$ cat src/rtl/muller_c_sequencer.sv
// Four-phase sequencer driving an external Muller C-element and checking its hold/fire behaviour.
// Define MULLER_C_SEQ_LOOP_EN to chain cycles back-to-back while start_i stays high.
module muller_c_sequencer #(
  parameter int TIMEOUT_W   = 8,
  parameter int CNT_W       = 16,
  parameter int SYNC_STAGES = 2
) (
  input  logic                 clk,
  input  logic                 rst_n,
  input  logic                 start_i,
  input  logic                 stop_i,
  input  logic [1:0]           skew_i,
  input  logic [3:0]           gap_i,
  input  logic [TIMEOUT_W-1:0] timeout_i,
  input  logic                 c_q_i,
  output logic                 c_a_o,
  output logic                 c_b_o,
  output logic                 busy_o,
  output logic                 done_o,
  output logic                 err_o,
  output logic [CNT_W-1:0]     cycles_o,
  output logic [2:0]           state_o
);

  typedef enum logic [2:0] {
    IDLE    = 3'd0,
    RISE1   = 3'd1,
    RISE2   = 3'd2,
    WAIT_HI = 3'd3,
    FALL1   = 3'd4,
    FALL2   = 3'd5,
    WAIT_LO = 3'd6,
    ERROR   = 3'd7
  } state_t;

  state_t                 state_q;
  logic [SYNC_STAGES-1:0] q_sync_p;
  logic [1:0]             skew_q;
  logic [3:0]             gap_q;
  logic [3:0]             gap_cnt_q;
  logic [TIMEOUT_W-1:0]   wait_cnt_q;
  logic [TIMEOUT_W-1:0]   wait_nxt;
  logic                   qs;
  logic                   skewed;
  logic                   a_leads;
  logic                   gap_on;
  logic                   gap_last;
  logic                   timeout_hit;

  function automatic logic [CNT_W-1:0] sat_inc(input logic [CNT_W-1:0] v);
    return (&v) ? v : v + 1'b1;
  endfunction

  // Synchronizer stage boundary: c_q_i is asynchronous, only qs feeds the FSM
  always_ff @(posedge clk or negedge rst_n) begin
    if (!rst_n) q_sync_p <= '0;
    else        q_sync_p <= {q_sync_p[SYNC_STAGES-2:0], c_q_i};
  end

  assign qs          = q_sync_p[SYNC_STAGES-1];
  assign skewed      = skew_q[0] ^ skew_q[1];
  assign a_leads     = skew_q[0];
  assign gap_on      = skewed && (gap_q != 4'd0);
  assign gap_last    = (gap_cnt_q == 4'd1);
  assign wait_nxt    = wait_cnt_q + 1'b1;
  assign timeout_hit = (timeout_i != '0) && (wait_nxt == timeout_i);
  assign state_o     = state_q;

  always_ff @(posedge clk or negedge rst_n) begin
    if (!rst_n) begin
      state_q    <= IDLE;
      c_a_o      <= 1'b0;
      c_b_o      <= 1'b0;
      busy_o     <= 1'b0;
      done_o     <= 1'b0;
      err_o      <= 1'b0;
      cycles_o   <= '0;
      skew_q     <= 2'b00;
      gap_q      <= 4'd0;
      gap_cnt_q  <= 4'd0;
      wait_cnt_q <= '0;
    end else begin
      done_o <= 1'b0;
      if (stop_i) begin
        state_q <= IDLE;
        c_a_o   <= 1'b0;
        c_b_o   <= 1'b0;
        busy_o  <= 1'b0;
      end else begin
        case (state_q)
          IDLE: if (start_i) begin
            skew_q <= skew_i;
            gap_q  <= gap_i;
            if (qs) begin
              state_q <= ERROR;
              err_o   <= 1'b1;
              busy_o  <= 1'b0;
            end else begin
              state_q <= RISE1;
              busy_o  <= 1'b1;
            end
          end
          RISE1: begin
            gap_cnt_q <= gap_q;
            if (gap_on) begin
              c_a_o   <= a_leads;
              c_b_o   <= ~a_leads;
              state_q <= RISE2;
            end else begin
              c_a_o      <= 1'b1;
              c_b_o      <= 1'b1;
              wait_cnt_q <= '0;
              state_q    <= WAIT_HI;
            end
          end
          // Only one input is high, so a firing output means the element did not hold
          RISE2: if (qs) begin
            state_q <= ERROR;
            c_a_o   <= 1'b0;
            c_b_o   <= 1'b0;
            err_o   <= 1'b1;
            busy_o  <= 1'b0;
          end else begin
            gap_cnt_q <= gap_cnt_q - 4'd1;
            if (gap_last) begin
              c_a_o      <= 1'b1;
              c_b_o      <= 1'b1;
              wait_cnt_q <= '0;
              state_q    <= WAIT_HI;
            end
          end
          WAIT_HI: if (qs) begin
            state_q <= FALL1;
          end else if (timeout_hit) begin
            state_q <= ERROR;
            c_a_o   <= 1'b0;
            c_b_o   <= 1'b0;
            err_o   <= 1'b1;
            busy_o  <= 1'b0;
          end else begin
            wait_cnt_q <= wait_nxt;
          end
          FALL1: begin
            gap_cnt_q <= gap_q;
            if (gap_on) begin
              c_a_o   <= ~a_leads;
              c_b_o   <= a_leads;
              state_q <= FALL2;
            end else begin
              c_a_o      <= 1'b0;
              c_b_o      <= 1'b0;
              wait_cnt_q <= '0;
              state_q    <= WAIT_LO;
            end
          end
          FALL2: if (!qs) begin
            state_q <= ERROR;
            c_a_o   <= 1'b0;
            c_b_o   <= 1'b0;
            err_o   <= 1'b1;
            busy_o  <= 1'b0;
          end else begin
            gap_cnt_q <= gap_cnt_q - 4'd1;
            if (gap_last) begin
              c_a_o      <= 1'b0;
              c_b_o      <= 1'b0;
              wait_cnt_q <= '0;
              state_q    <= WAIT_LO;
            end
          end
          WAIT_LO: if (!qs) begin
            done_o   <= 1'b1;
            cycles_o <= sat_inc(cycles_o);
`ifdef MULLER_C_SEQ_LOOP_EN
            if (start_i) begin
              skew_q  <= skew_i;
              gap_q   <= gap_i;
              state_q <= RISE1;
            end else begin
              state_q <= IDLE;
              busy_o  <= 1'b0;
            end
`else
            state_q <= IDLE;
            busy_o  <= 1'b0;
`endif
          end else if (timeout_hit) begin
            state_q <= ERROR;
            err_o   <= 1'b1;
            busy_o  <= 1'b0;
          end else begin
            wait_cnt_q <= wait_nxt;
          end
          ERROR: if (start_i && !qs) begin
            skew_q  <= skew_i;
            gap_q   <= gap_i;
            err_o   <= 1'b0;
            busy_o  <= 1'b1;
            state_q <= RISE1;
          end
          default: begin
            state_q <= IDLE;
            busy_o  <= 1'b0;
          end
        endcase
      end
    end
  end

endmodule

$ cat config.mk
export PLATFORM = ihp-sg13g2
export DESIGN_NAME = muller_c_sequencer
export DESIGN_NICKNAME = d
export VERILOG_FILES = /design/src/rtl/muller_c_sequencer.sv
export SDC_FILE = /design/constraint.sdc
export NUM_CORES = 1
export LEC_CHECK = 0
export CORE_AREA = 20 20 123 126
export DETAILED_ROUTE_END_ITERATION = 12
export DIE_AREA = 0 0 143 146
export DONT_BUFFER_PORTS = 1
export PLACE_DENSITY = 0.74
export SLEW_MARGIN = 10
export SYNTH_ARGS = -nofsm -noshare
export SYNTH_HDL_FRONTEND = slang
export SYNTH_SLANG_ARGS = --single-unit
$ cat constraint.sdc
create_clock -name clk -period 1.53 [get_ports clk]
set_input_delay 0.153 -clock clk [delete_from_list [all_inputs] [get_ports clk]]
set_output_delay 0.153 -clock clk [all_outputs]
set_load 0.1 [all_outputs]
$ cat ihp-sg13g2_excerpts/config.mk
# Some lines of ihp-sg13g2/config.mk
# The design's config.mk overrides what is set with ?=.
export DONT_USE_CELLS += \
sg13g2_lgcp_1 \
sg13g2_sighold \
sg13g2_slgcp_1 \
sg13g2_dfrbp_2
export CORE_MARGIN ?= 17.5
export PLACE_DENSITY ?= 0.65
export MIN_ROUTING_LAYER    ?= Metal2
export MAX_ROUTING_LAYER    ?= Metal5
$ cat ihp-sg13g2_excerpts/tech.lef
# Some lines of ihp-sg13g2/lef/sg13g2_tech.lef
LAYER Metal1
  TYPE ROUTING ;
  DIRECTION HORIZONTAL ;
  PITCH 0.42 ;
  WIDTH 0.16 ;
END Metal1
LAYER Metal2
  TYPE ROUTING ;
  DIRECTION VERTICAL ;
  PITCH 0.48 ;
  WIDTH 0.20 ;
END Metal2
LAYER Metal3
  TYPE ROUTING ;
  DIRECTION HORIZONTAL ;
  PITCH 0.42 ;
  WIDTH 0.20 ;
END Metal3
LAYER Metal4
  TYPE ROUTING ;
  DIRECTION VERTICAL ;
  PITCH 0.48 ;
  WIDTH 0.20 ;
END Metal4
LAYER Metal5
  TYPE ROUTING ;
  DIRECTION HORIZONTAL ;
  PITCH 0.42 ;
  WIDTH 0.20 ;
END Metal5
# Some lines of ihp-sg13g2/lef/sg13g2_stdcell.lef
SITE CoreSite
  CLASS CORE ;
  SIZE 0.48 BY 3.78 ;
END CoreSite
$ cat ihp-sg13g2_excerpts/setRC.tcl
# Some lines of ihp-sg13g2/setRC.tcl
# Resistance in kohm and capacitance in pF, per um of wire. Final timing uses extracted values instead.
set_layer_rc -layer Metal2 -resistance 2.53519E-03 -capacitance 1.69121E-04
set_layer_rc -layer Metal3 -resistance 1.54329E-03 -capacitance 1.82832E-04
set_layer_rc -layer Metal4 -resistance 6.31424E-04 -capacitance 1.66454E-04
set_layer_rc -layer Metal5 -resistance 6.84051E-04 -capacitance 8.57431E-05
set_wire_rc -signal -resistance 2.07259E-03 -capacitance 1.73072E-04
set_wire_rc -clock -resistance 2.48603E-03 -capacitance 1.44812E-04
$ cat ihp-sg13g2_excerpts/cells.lib
/* Excerpt of the cell library that the flow read, with its values unchanged. Cells: for some kinds
   of gate, the type with the most total area after synthesis (run 1). It also covers part of the
   worst setup path after synthesis (run 1). Delay tables are given for some arcs of that path, cut
   to the rows and columns near its slews and loads. Where several tables fit an arc's edges, the
   slowest sets its delay; tables that set no delay on this path are left out. Other cells,
   attributes and tables are omitted. */
/* ihp-sg13g2/lib/sg13g2_stdcell_typ_1p20V_25C.lib */
library (sg13g2_stdcell_typ_1p20V_25C) {
  delay_model : table_lookup;
  capacitive_load_unit (1,pf);
  leakage_power_unit : "1pW";
  time_unit : "1ns";
  voltage_unit : "1V";
  input_threshold_pct_fall : 50;
  input_threshold_pct_rise : 50;
  nom_temperature : 25;
  nom_voltage : 1.2;
  output_threshold_pct_fall : 50;
  output_threshold_pct_rise : 50;
  slew_lower_threshold_pct_fall : 20;
  slew_lower_threshold_pct_rise : 20;
  slew_upper_threshold_pct_fall : 80;
  slew_upper_threshold_pct_rise : 80;
  operating_conditions (sg13g2_stdcell_typ_1p20V_25C) {
    process : 1;
    temperature : 25;
    voltage : 1.2;
  }
  lu_table_template (TIMING_DELAY_7x7ds1) {
    variable_1 : input_net_transition;
    variable_2 : total_output_net_capacitance;
  }
  cell (sg13g2_a21oi_1) {
    area : 9.072;
    cell_leakage_power : 114.477;
    pin (Y) {
      direction : "output";
      function : "!((A1*A2)+B1)";
    }
    pin (A1) {
      direction : "input";
      capacitance : 0.00301392;
    }
    pin (A2) {
      direction : "input";
      capacitance : 0.00304949;
    }
    pin (B1) {
      direction : "input";
      capacitance : 0.00287829;
    }
  }
  cell (sg13g2_a221oi_1) {
    area : 14.5152;
    pin (Y) {
      direction : "output";
      function : "!((A1*A2)+(B1*B2)+C1)";
      timing () {
        related_pin : "B1";
        timing_sense : negative_unate;
        timing_type : combinational;
        when : "(A1 * !A2 * B2 * !C1)";
        cell_rise (TIMING_DELAY_7x7ds1) {
          index_1 ("0.0186, 0.0966, 0.174");
          index_2 ("0.001, 0.0234");
          values ( \
            "0.0954356, 0.296232", \
            "0.122105, 0.32595", \
            "0.141586, 0.351917" \
          );
        }
      }
    }
    pin (A1) {
      direction : "input";
      capacitance : 0.00296655;
    }
    pin (A2) {
      direction : "input";
      capacitance : 0.00300247;
    }
    pin (B1) {
      direction : "input";
      capacitance : 0.00292453;
    }
    pin (B2) {
      direction : "input";
      capacitance : 0.00302059;
    }
    pin (C1) {
      direction : "input";
      capacitance : 0.0028559;
    }
  }
  cell (sg13g2_buf_2) {
    area : 9.072;
    pin (X) {
      direction : "output";
      function : "A";
      timing () {
        related_pin : "A";
        timing_sense : positive_unate;
        timing_type : combinational;
        cell_rise (TIMING_DELAY_7x7ds1) {
          index_1 ("0.0966, 0.174, 0.3294, 0.6408");
          index_2 ("0.001, 0.0468, 0.078");
          values ( \
            "0.0935084, 0.164723, 0.20844", \
            "0.117733, 0.190429, 0.234213", \
            "0.152792, 0.229717, 0.272788", \
            "0.200937, 0.287749, 0.330368" \
          );
        }
      }
    }
    pin (A) {
      direction : "input";
      capacitance : 0.00261926;
    }
  }
  cell (sg13g2_dfrbpq_1) {
    area : 48.9888;
    cell_leakage_power : 510.516;
    pin (Q) {
      direction : "output";
      function : "IQ";
    }
    pin (CLK) {
      direction : "input";
      capacitance : 0.00276968;
    }
    pin (D) {
      direction : "input";
      capacitance : 0.00141962;
    }
    pin (RESET_B) {
      direction : "input";
      capacitance : 0.00508666;
    }
    ff (IQ,IQN) {
      clear : "RESET_B'";
      clocked_on : "CLK";
      next_state : "D";
    }
  }
  cell (sg13g2_inv_1) {
    area : 5.4432;
    pin (Y) {
      direction : "output";
      function : "!(A)";
      timing () {
        related_pin : "A";
        timing_sense : negative_unate;
        timing_type : combinational;
        cell_rise (TIMING_DELAY_7x7ds1) {
          index_1 ("0.0186, 0.0966, 0.174");
          index_2 ("0.0234, 0.039, 0.0648");
          values ( \
            "0.0848969, 0.128137, 0.199515", \
            "0.127379, 0.172342, 0.243951", \
            "0.16103, 0.211237, 0.285953" \
          );
        }
      }
    }
    pin (A) {
      direction : "input";
      capacitance : 0.00286745;
    }
  }
  cell (sg13g2_nand2_1) {
    area : 7.2576;
    cell_leakage_power : 81.2456;
    pin (Y) {
      direction : "output";
      function : "!(A*B)";
      timing () {
        related_pin : "B";
        timing_sense : negative_unate;
        timing_type : combinational;
        cell_fall (TIMING_DELAY_7x7ds1) {
          index_1 ("0.0186, 0.0966, 0.174");
          index_2 ("0.001, 0.0234, 0.039");
          values ( \
            "0.0350609, 0.128175, 0.191859", \
            "0.0596944, 0.16506, 0.229528", \
            "0.0739712, 0.196359, 0.264002" \
          );
        }
      }
    }
    pin (A) {
      direction : "input";
      capacitance : 0.00288593;
    }
    pin (B) {
      direction : "input";
      capacitance : 0.00297812;
    }
  }
  cell (sg13g2_nor2_1) {
    area : 7.2576;
    cell_leakage_power : 82.9235;
    pin (Y) {
      direction : "output";
      function : "!(A+B)";
    }
    pin (A) {
      direction : "input";
      capacitance : 0.00304068;
    }
    pin (B) {
      direction : "input";
      capacitance : 0.00291906;
    }
  }
  cell (sg13g2_o21ai_1) {
    area : 9.072;
    cell_leakage_power : 126.64;
    pin (Y) {
      direction : "output";
      function : "!((A1+A2)*B1)";
      timing () {
        related_pin : "A2";
        timing_sense : negative_unate;
        timing_type : combinational;
        cell_rise (TIMING_DELAY_7x7ds1) {
          index_1 ("0.0186, 0.0966, 0.174");
          index_2 ("0.001, 0.0234");
          values ( \
            "0.0584838, 0.216364", \
            "0.0878974, 0.251992", \
            "0.108542, 0.286795" \
          );
        }
      }
    }
    pin (A1) {
      direction : "input";
      capacitance : 0.00337155;
    }
    pin (A2) {
      direction : "input";
      capacitance : 0.0033406;
    }
    pin (B1) {
      direction : "input";
      capacitance : 0.00320963;
    }
  }
}
=== Use of the excerpt's cells after synthesis (run 1) ===
{| class="wikitable"
|+ Instances and area
! library cell !! count !! area (µm²)
|-
| dfrbpq_1 || 44 || 2155.5
|-
| o21ai_1 || 29 || 263.1
|-
| nor2_1 || 36 || 261.3
|-
| a21oi_1 || 28 || 254.0
|-
| nand2_1 || 26 || 188.7
|-
| a221oi_1 || 8 || 116.1
|-
| inv_1 || 21 || 114.3
|-
| buf_2 || 2 || 18.1
|-
| types not in the excerpt (25) || 157 || 1752.3
|-
| total || 351 || 5123.5
|}

=== Slew, load and delay along the worst setup path after synthesis (run 1) ===
Ideal clock, no wire load.

* Kind: reg-to-reg
* Clock arrival at the launching flip-flop: 0.0000 ns

{| class="wikitable"
|+ Arcs
! library cell !! arc !! edge in and out !! slew at the input (ns) !! fanout !! load capacitance (pF) !! arc delay (ns)
|-
| dfrbpq_1 || CLK -> Q || rise -> fall || 0.0000 || 2 || 0.1036 || 0.3776
|-
| buf_4 || A -> X || fall -> fall || 0.3179 || 9 || 0.0250 || 0.1756
|-
| inv_1 || A -> Y || fall -> rise || 0.0461 || 9 || 0.0271 || 0.1104
|-
| nor2_1 || B -> Y || rise -> fall || 0.1188 || 4 || 0.0110 || 0.0835
|-
| or4_1 || C -> X || fall -> fall || 0.0591 || 1 || 0.0029 || 0.1870
|-
| a221oi_1 || B1 -> Y || fall -> rise || 0.0446 || 4 || 0.0111 || 0.1956
|-
| buf_2 || A -> X || rise -> rise || 0.2070 || 10 || 0.0272 || 0.1674
|-
| nand2_1 || B -> Y || rise -> fall || 0.0711 || 2 || 0.0060 || 0.0741
|-
| o21ai_1 || A2 -> Y || fall -> rise || 0.0563 || 1 || 0.0033 || 0.0892
|-
| o21ai_1 || B1 -> Y || rise -> fall || 0.0746 || 1 || 0.0014 || 0.0475
|}

* Arrival time: 1.5080 ns
* Required time: 1.4078 ns
* Path slack: -0.1002 ns

==> impl_metrics.yaml, run 1 <==
status:
  status: "finished, final reports clean"
logic_synthesis:
  synth_top_area_share_pct: 42.1
  syn_nets: 370
  synth.avg_cell_area_um2: 14.6
  synth_top_cell_by_area: "dfrbpq_1"
  ys.flop_type: "dfrbpq_1"
  ys_types: 33
  synth_warnings: 1
  netlist_instances: 351
  yosys-top-cells-area: "dfrbpq_1, o21ai_1, nor2_1"
  syn-cell-area_mm2: 0.00512
  postSynthRegisterBits: 44
  ys_seq_area_share_pct: 42.1
die:
  rows: 27
  initial_core_util_pct: 48.9
  die_y_um: 146
  io_pins: 43
  tapCellCount: 0
  chipWidth_um: 143
  dieArea_mm2: 0.0209
  core_area_mm2: 0.0105
power_and_ir_drop:
  p_leak_nw: 317
  power_density_mw_per_mm2: 753
  power_w: 0.00436
  vdd_drop_max_v: 0.00680
sta:
  period_share_pct: 96.3
  fmax_mhz: 678
  worst_pin_slew_ps: 490
  setup_viol: 0
  final_hold_viol_count: 0
  slew_violations: 0
  clock_skew_ps: 7.54
  post-route-min-period_ps: 1470
  drv_fanout: 0
  slew_headroom_pct: 80.4
  fin_ws_ps: 56.0
placement:
  io_buffers: 0
  pre_cts_ws_ps: 31.3
  hpwl_mm: 7.70
  placed_area_mm2: 0.00544
  gp_congestion: 0.521
detailed_routing:
  num_vias: 2705
  metal2Wirelength_mm: 5.31
  dr.pass1.iters: 5
  wl_mm: 10.0
  wl_metal3_mm: 4.29
  drt_iter0_drc: 183
  drcViolationCount: 0
  antenna_left: 0
  avgViaCountPerCell: 6.36
  wl_metal4_um: 392
  wl_per_cell_um: 23.5
critical_path:
  worst_setup_path_end_kind: "register"
  cp_slowest_cell: "a221oi_1"
  reg2reg_depth: 9
  cp.arrival_ps: 1590
  crit_buf_inv: 2
  rr_endpoint: "wait_cnt_q[4]"
  r2r_start: "wait_cnt_q[2]"
  required_ps: 1640
  slowest_delay_ps: 260
  r2r_setup_slack_ps: 60
  worstSetupStartpointType: "register"
  path_cells: "and3_2 > nand3_1 > xnor2_1 > a221oi_1 > nor3_2 > buf_1 > buf_2 > o21ai_1 > nand2b_1"
  crit_family: "simple AND/OR/NAND/NOR gates"
  worst-path-max-fanout: 4
  criticalPathCategory: "reg -> reg"
  cp.depth: 9
worst_hold_path:
  min_from: "gap_i[0]"
  hp-class: "in -> reg"
  min_path_cells: 2
  hold_end: "gap_q[0]"
global_routing:
  grt_max_degree: 45
  grtUsageTotal_pct: 6.48
  grt_overflow: 0
  grt_pass1_vias: 2571
  antenna_found_initial: 0
  grt_pass1_wl_mm: 15.5
job:
  maxCapViolCount: 0
cells_and_area:
  final_nets: 440
  multiInputGateArea_mm2: 0.00275
  layout_commonest_cell: "buf_1"
  layout_common_cells: "buf_1, nor2_1, dfrbpq_1"
  finalInstanceArea_mm2: 0.00580
  nFillCells: 598
  n_antenna_cell: 0
  syn_to_final_growth_pct: 13.2
  layout-drive-gt1-share_pct: 9.65
  regArea_mm2: 0.00217
clock_tree:
  clk_latency_ps: 230
  path_clk_slew_ps: 50
  clk_path_buf_depth: 2
  cts_tree: "done"
  htreeDepth: 3
  cts.sinks: 44
  cts_buffers: 9
  root_buffer: "buf_4"
[logic make-up (layout without fill, tap and decap cells)]
logic type / Yosys count / after routing / share of synthesized area [%]
flops: 44 / 44 / 42.1
simple gates: 159 / 159 / 27.6
mux: 8 / 8 / 2.83
xor+xnor: 21 / 21 / 5.95
buf+inv: 36 / 110 / 5.03
compound gates: 83 / 83 / 16.5
[metrics by stage]
step                      hold slack (ps)  std cells  utilization [%]  TNS (ps)
after floorplan                       184        351                -         0
after global placement                184        394             51.9         0
after detailed placement              184        394             51.9         0
after CTS                            5.52        411             53.8         0
after global routing                 2.29        425             55.3      -381
final                                20.0        425             55.3         0
[worst register-to-register path: stages, from the launching register on]
cell	delay, ps
dfrbpq_1	190
and3_2	160
nand3_1	160
xnor2_1	140
a221oi_1	260
nor3_2	90
buf_1	90
buf_2	90
o21ai_1	90
nand2b_1	80
[power by group]
group,switching [W],internal (W)
sequential,0.000164,0.00193
clock,0.000266,0.000239
combinational,0.00112,0.000644
total,0.00155,0.00282
[sequential cells by signal (all words and copies together), names as in the netlist]
signal,flops
busy_o,1
state_o,3
wait_cnt_q,8
cycles_o,16
skew_q,2
gap_q,4
c_b_o,1
err_o,1
q_sync_p,2
gap_cnt_q,4
done_o,1
c_a_o,1
[synthesized netlist by cell type (3+ instances only)]
| library cell | instances |
|---|---|
| buf_1 | 10 |
| and3_1 | 4 |
| o21ai_1 | 29 |
| a22oi_1 | 10 |
| and2_1 | 12 |
| a21oi_1 | 28 |
| nand2b_1 | 15 |
| nand4_1 | 3 |
| mux2_1 | 8 |
| xnor2_1 | 12 |
| or2_1 | 4 |
| nor2_1 | 36 |
| nor3_1 | 17 |
| dfrbpq_1 | 44 |
| nor4_1 | 3 |
| inv_1 | 21 |
| xor2_1 | 9 |
| nand2_1 | 26 |
| nor2b_1 | 9 |
| or4_1 | 3 |
| a21o_1 | 7 |
| a221oi_1 | 8 |
| nand3_1 | 19 |
[cell type report]
cell class	instances	share of cell area (%)
Clock inverter	4	0.375
Clock buffer	11	2.50
Timing Repair Buffer	74	10.3
Sequential cell	44	37.5
Inverter	21	1.97
Multi-Input combinational cell	271	47.4
[routing by layer]
layer	global-route usage (%)	vias to the layer above	part of all wire, %
Metal1	-	1397	-
Metal2	16.3	1218	53
Metal3	10.1	88	43
Metal4	0.153	2	3.9
Metal5	0	-	0.10
[worst max path at each step]
stage | startpoint | endpoint
after global routing | wait_cnt_q[2] | state_o[0]
after detailed placement | wait_cnt_q[2] | state_o[0]
after global placement | wait_cnt_q[2] | wait_cnt_q[3]
after CTS | wait_cnt_q[2] | state_o[0]
final | wait_cnt_q[2] | wait_cnt_q[4]
after floorplan | state_o[1] | wait_cnt_q[1]
[repair_timing]
item                                   CTS  global route
setup endpoints to repair                0            14
hold buffers                             2             1
setup buffers                            0            13
endpoints found under the hold margin    4             1
resized for setup                        0            12
(Power assumes the default switching activity.)
==> run 2, diff against run 1 <==
Settings changed: CORE_AREA 20 20 123 126 to 18 18 121 124, DIE_AREA 0 0 143 146 to 0 0 139 142.
==> impl_metrics.yaml, run 2 (synthesized netlist as in run 1, its figures left out) <==
placement:
  placed_area_mm2: 0.00546
  gp_congestion: 0.507
  io_buffers: 0
  hpwl_mm: 7.56
cells_and_area:
  layout_common_cells: "buf_1, nor2_1, dfrbpq_1"
  finalInstanceArea_mm2: 0.00584
  n_antenna_cell: 0
  final_nets: 440
  layout-drive-gt1-share_pct: 10.6
  largestRegisters: "cycles_o x16, wait_cnt_q x8"
  syn_to_final_growth_pct: 14.0
  largest_reg_flops: 16
  layout_commonest_cell: "buf_1"
  regMostFlops: "cycles_o"
critical_path:
  worst_setup_path_end_kind: "register"
  path_common_cell: "a221oi_1"
  worstSetupStartpointType: "register"
  startpoint: "wait_cnt_q[2]"
  cp.depth: 9
  cp_slowest_cell: "dfrbpq_2"
  r2r_start: "wait_cnt_q[2]"
  path_cells: "buf_8 > xor2_1 > nor4_2 > a221oi_1 > a21o_1 > nor3_2 > buf_2 > nand3b_1 > a221oi_1"
  slowest_delay_ps: 200
  reg2reg_depth: 9
  crit_buf_inv: 2
  r2r_setup_slack_ps: 50
  required_ps: 1620
  worst-path-max-fanout: 5
  crit_family: "simple AND/OR/NAND/NOR gates"
  cp.arrival_ps: 1570
  criticalPathCategory: "reg -> reg"
  rr_endpoint: "state_o[0]"
global_routing:
  grtUsageTotal_pct: 7.16
  grt_overflow: 0
  grt_pass1_wl_mm: 16.2
  grt_pass1_vias: 2698
  antenna_found_initial: 0
  grt_max_degree: 45
status:
  status: "finished, final reports clean"
power_and_ir_drop:
  power_w: 0.00440
  vdd_drop_max_v: 0.0111
  clockPowerShare_pct: 11.6
  p_sw_w: 0.00155
  p_leak_nw: 316
  intPower_w: 0.00284
  p_seq_share_pct: 47.9
  p_sw_share_pct: 35.3
  power_density_mw_per_mm2: 753
  power_frac_comb_pct: 40.5
clock_tree:
  root_buffer: "buf_4"
  cts_buffers: 9
  clk_path_buf_depth: 2
  cts_tree: "done"
  htreeDepth: 3
  cts.sinks: 44
  clk_latency_ps: 230
  path_clk_slew_ps: 50
detailed_routing:
  antenna_left: 0
  drt_iter0_drc: 251
  drcViolationCount: 0
  wl_per_cell_um: 23.5
  num_vias: 2706
  wl_mm: 10.0
  avgViaCountPerCell: 6.35
  metal2Wirelength_mm: 5.19
  wl_metal4_um: 659
  dr.pass1.iters: 4
  wl_metal3_mm: 4.16
sta:
  clock_skew_ps: 7.39
  post-route-min-period_ps: 1480
  slew_headroom_pct: 80.7
  period_share_pct: 96.5
  drv_fanout: 0
  worst_pin_slew_ps: 483
  fmax_mhz: 677
  final_hold_viol_count: 0
  holdWs_ps: 19.1
  slew_violations: 0
  setup_viol: 0
die:
  initial_core_util_pct: 48.9
  tapCellCount: 0
  die_y_um: 142
  rows: 27
  chipWidth_um: 139
  dieArea_mm2: 0.0197
  io_pins: 43
  core_area_mm2: 0.0105
job:
  maxCapViolCount: 0
worst_hold_path:
  hp-class: "in -> async"
==> run 2: cell types whose count changed in the layout (fill, tap and decap cells not counted), sizes merged <==
cell         previous run  this run
dlygate4sd3             3         4
==> run 2: how the worst max path moves through the flow <==
stage,endpoint,slack (ps)
3_3_place_gp,state_o[0],50
6_report,state_o[0],50
4_1_cts,wait_cnt_q[3],20
3_5_place_dp,state_o[0],-20
2_1_floorplan,wait_cnt_q[1],30
5_1_grt,wait_cnt_q[0],-20
==> run 2: metrics by stage <==
stage	cells	utilization (%)	setup TNS (ps)	setup slack (ps)
after floorplan	351	-	0	34.7
after global placement	398	52.0	0	54.8
after detailed placement	398	52.0	-18.9	-18.9
after CTS	417	54.1	0	24.1
after global routing	426	55.7	-99.4	-22.0
final	426	55.7	0	53.8
==> run 2: final cells by class <==
| class | count | area (um2) |
|---|---|---|
| clock buffers | 12 | 152 |
| fillers | 590 | 4640 |
| inverters | 21 | 114 |
| repair buffers | 74 | 624 |
| flip-flops and latches | 44 | 2180 |
| multi-input cells | 271 | 2750 |
| clock inverters | 4 | 21.8 |
==> run 2: worst register-to-register path, delay by kind of cell (launching register included) <==
kind            cells  stage delay, ps
simple gates        3             400
compound gates      3             400
buf+inv             2             210
flops               1             200
xor+xnor            1             130
==> run 2: timing repair <==
action                     4_1_cts  5_1_grt
pin swaps                        1        9
setup buffers                    1        7
hold buffers                     2        2
resized for setup                0       14
hold endpoints to repair         4        2
setup endpoints to repair        1       14
==> run 2: power groups by stage <==
stage | sequential (W) | combinational, W | clock [W]
after floorplan | 0.00240 | 0.00100 | 0
after global placement | 0.00211 | 0.00165 | 0
after detailed placement | 0.00212 | 0.00168 | 0
after CTS | 0.00210 | 0.00170 | 0.000529
after global routing | 0.00214 | 0.00196 | 0.000577
final | 0.00211 | 0.00178 | 0.000510
==> run 2: metal layers <==
layer | GRT usage [%] | part of all wire, % | up-vias
Metal5 | 0 | 0 | -
Metal4 | 0.656 | 6.6 | 0
Metal3 | 10.2 | 42 | 111
Metal2 | 19.1 | 52 | 1192
Metal1 | - | - | 1403
==> run 3, diff against run 2 <==
Settings changed: REMOVE_ABC_BUFFERS set to 1.
==> impl_metrics.yaml, run 3 (synthesized netlist as in run 1, its figures left out) <==
status:
  status: "finished, final reports clean"
detailed_routing:
  wl_mm: 10.1
  drcViolationCount: 0
  avgViaCountPerCell: 6.38
  num_vias: 2720
  wl_per_cell_um: 23.6
  antenna_left: 0
  drt_iter0_drc: 127
  dr.pass1.iters: 4
cells_and_area:
  layout_common_cells: "buf_1, dfrbpq_1, nor2_1"
  final_core_util_pct: 55.3
  final_nets: 443
  fin_cells: 426
  layout-drive-gt1-share_pct: 7.28
  syn_to_final_growth_pct: 13.1
  largest_reg_flops: 16
  finalInstanceArea_mm2: 0.00580
  nFillCells: 608
  largestRegisters: "cycles_o x16, wait_cnt_q x8"
  layout_commonest_cell: "buf_1"
  n_antenna_cell: 0
  regMostFlops: "cycles_o"
global_routing:
  grt_pass1_wl_mm: 15.7
  antenna_found_initial: 0
  grtUsageTotal_pct: 7.00
  grt_max_degree: 45
  grt_overflow: 0
  grt_pass1_vias: 2597
critical_path:
  path_cells: "and3_2 > nand3_1 > xnor2_1 > a221oi_1 > buf_2 > nor3_2 > buf_8 > buf_1 > a21oi_1 > or2_1"
  worst-path-max-fanout: 5
  slowest_delay_ps: 190
  required_ps: 1650
  crit_family: "simple AND/OR/NAND/NOR gates"
  cp_slowest_cell: "dfrbpq_1"
  crit_buf_inv: 3
  worstSetupStartpointType: "register"
  cp.arrival_ps: 1580
  worst_setup_path_end_kind: "register"
  criticalPathCategory: "reg -> reg"
placement:
  gp_congestion: 0.492
  placed_area_mm2: 0.00543
  io_buffers: 0
  hpwl_mm: 7.49
  dp_cells: 395
sta:
  fmax_mhz: 683
  slew_headroom_pct: 80.1
  drv_fanout: 0
  post-route-min-period_ps: 1460
  clock_skew_ps: 3.76
  final_hold_viol_count: 0
  slew_violations: 0
  worst_pin_slew_ps: 498
  rsz0062_at_grt: "true"
  setup_viol: 0
  setup_tns_ps: 0
  period_share_pct: 95.7
  holdWs_ps: 20.0
die:
  core_area_mm2: 0.0105
  initial_core_util_pct: 48.9
  chipWidth_um: 139
  rows: 27
  dieArea_mm2: 0.0197
  io_pins: 43
  tapCellCount: 0
  die_y_um: 142
clock_tree:
  root_buffer: "buf_4"
  cts_buffers: 9
  clk_latency_ps: 220
  cts.sinks: 44
  htreeDepth: 3
  clk_path_buf_depth: 2
  path_clk_slew_ps: 40
  cts_tree: "done"
power_and_ir_drop:
  p_leak_nw: 316
  power_density_mw_per_mm2: 749
  clockPowerShare_pct: 10.9
  p_seq_share_pct: 48.4
  p_sw_share_pct: 35.4
  vdd_drop_max_v: 0.00506
  power_frac_comb_pct: 40.6
  intPower_w: 0.00280
  p_sw_w: 0.00154
worst_hold_path:
  hp-class: "in -> reg"
job:
  maxCapViolCount: 0
-- run 3: changes by cell type in the layout (fill, tap and decap cells not counted) --
cell / change
nand2b_1: -1
dfrbpq_2: -9
nand2b_2: +1
nor3_2: -3
nor3_1: +3
buf_2: -4
nand2_2: +2
buf_1: +4
nor4_1: +1
nor4_2: -1
nand2_1: -2
dfrbpq_1: +9
-- run 3: through the flow --
step	setup slack [ps]	total power [W]
2_1_floorplan	-521	0.00335
3_3_place_gp	68.4	0.00374
3_5_place_dp	-40.8	0.00378
4_1_cts	2.84	0.00427
5_1_grt	-35.4	0.00460
6_report	66.2	0.00434
-- run 3: path summary, 6_finish.rpt --
| check | startpoint | to | slack (ps) | cells past startpoint |
|---|---|---|---|---|
| max in group asynchronous | rst_n | cycles_o[10] | 1020 | 1 |
| worst min register to register | q_sync_p[0] | q_sync_p[1] | 190 | 0 |
| worst min-delay path | stop_i | done_o | 20 | 1 |
| worst max-delay path | wait_cnt_q[0] | c_a_o | 70 | 10 |
| min in group asynchronous | rst_n | cycles_o[0] | 30 | 0 |
| worst max register to register | wait_cnt_q[0] | c_a_o | 70 | 10 |
-- run 3: repair_timing --
item                       4_1_cts  5_1_grt
gates resized for setup          0       13
setup buffers                    2       12
hold endpoints to repair         4        2
pin swaps                        3        7
hold buffers                     2        2
setup endpoints to repair        9       15
-- run 3: cell type report --
type	instances	area (um2)	area share, %
clock inverter	4	21.8	0.376
multi-input combinational	271	2730	47.1
clock buffer	9	131	2.25
timing repair buffer	77	639	11.0
inverter	21	114	1.97
sequential	44	2160	37.3
-- run 3: metal layers --
layer   GRT usage [%]  wire [um]  vias to the layer above  part of all wire (%)
Metal1              -          -                     1404                     -
Metal5              0          0                        -                     0
Metal3           11.2       4610                       67                    46
Metal2           17.7       5050                     1249                    50
Metal4              0        402                        0                   4.0
-- run 3: power groups by stage --
stage	logic, W	registers [W]	clock network (W)
finish	0.00176	0.00210	0.000475
global route	0.00193	0.00213	0.000537
CTS	0.00168	0.00210	0.000497
detailed placement	0.00166	0.00211	0
global placement	0.00163	0.00211	0
floorplan	0.000915	0.00244	0
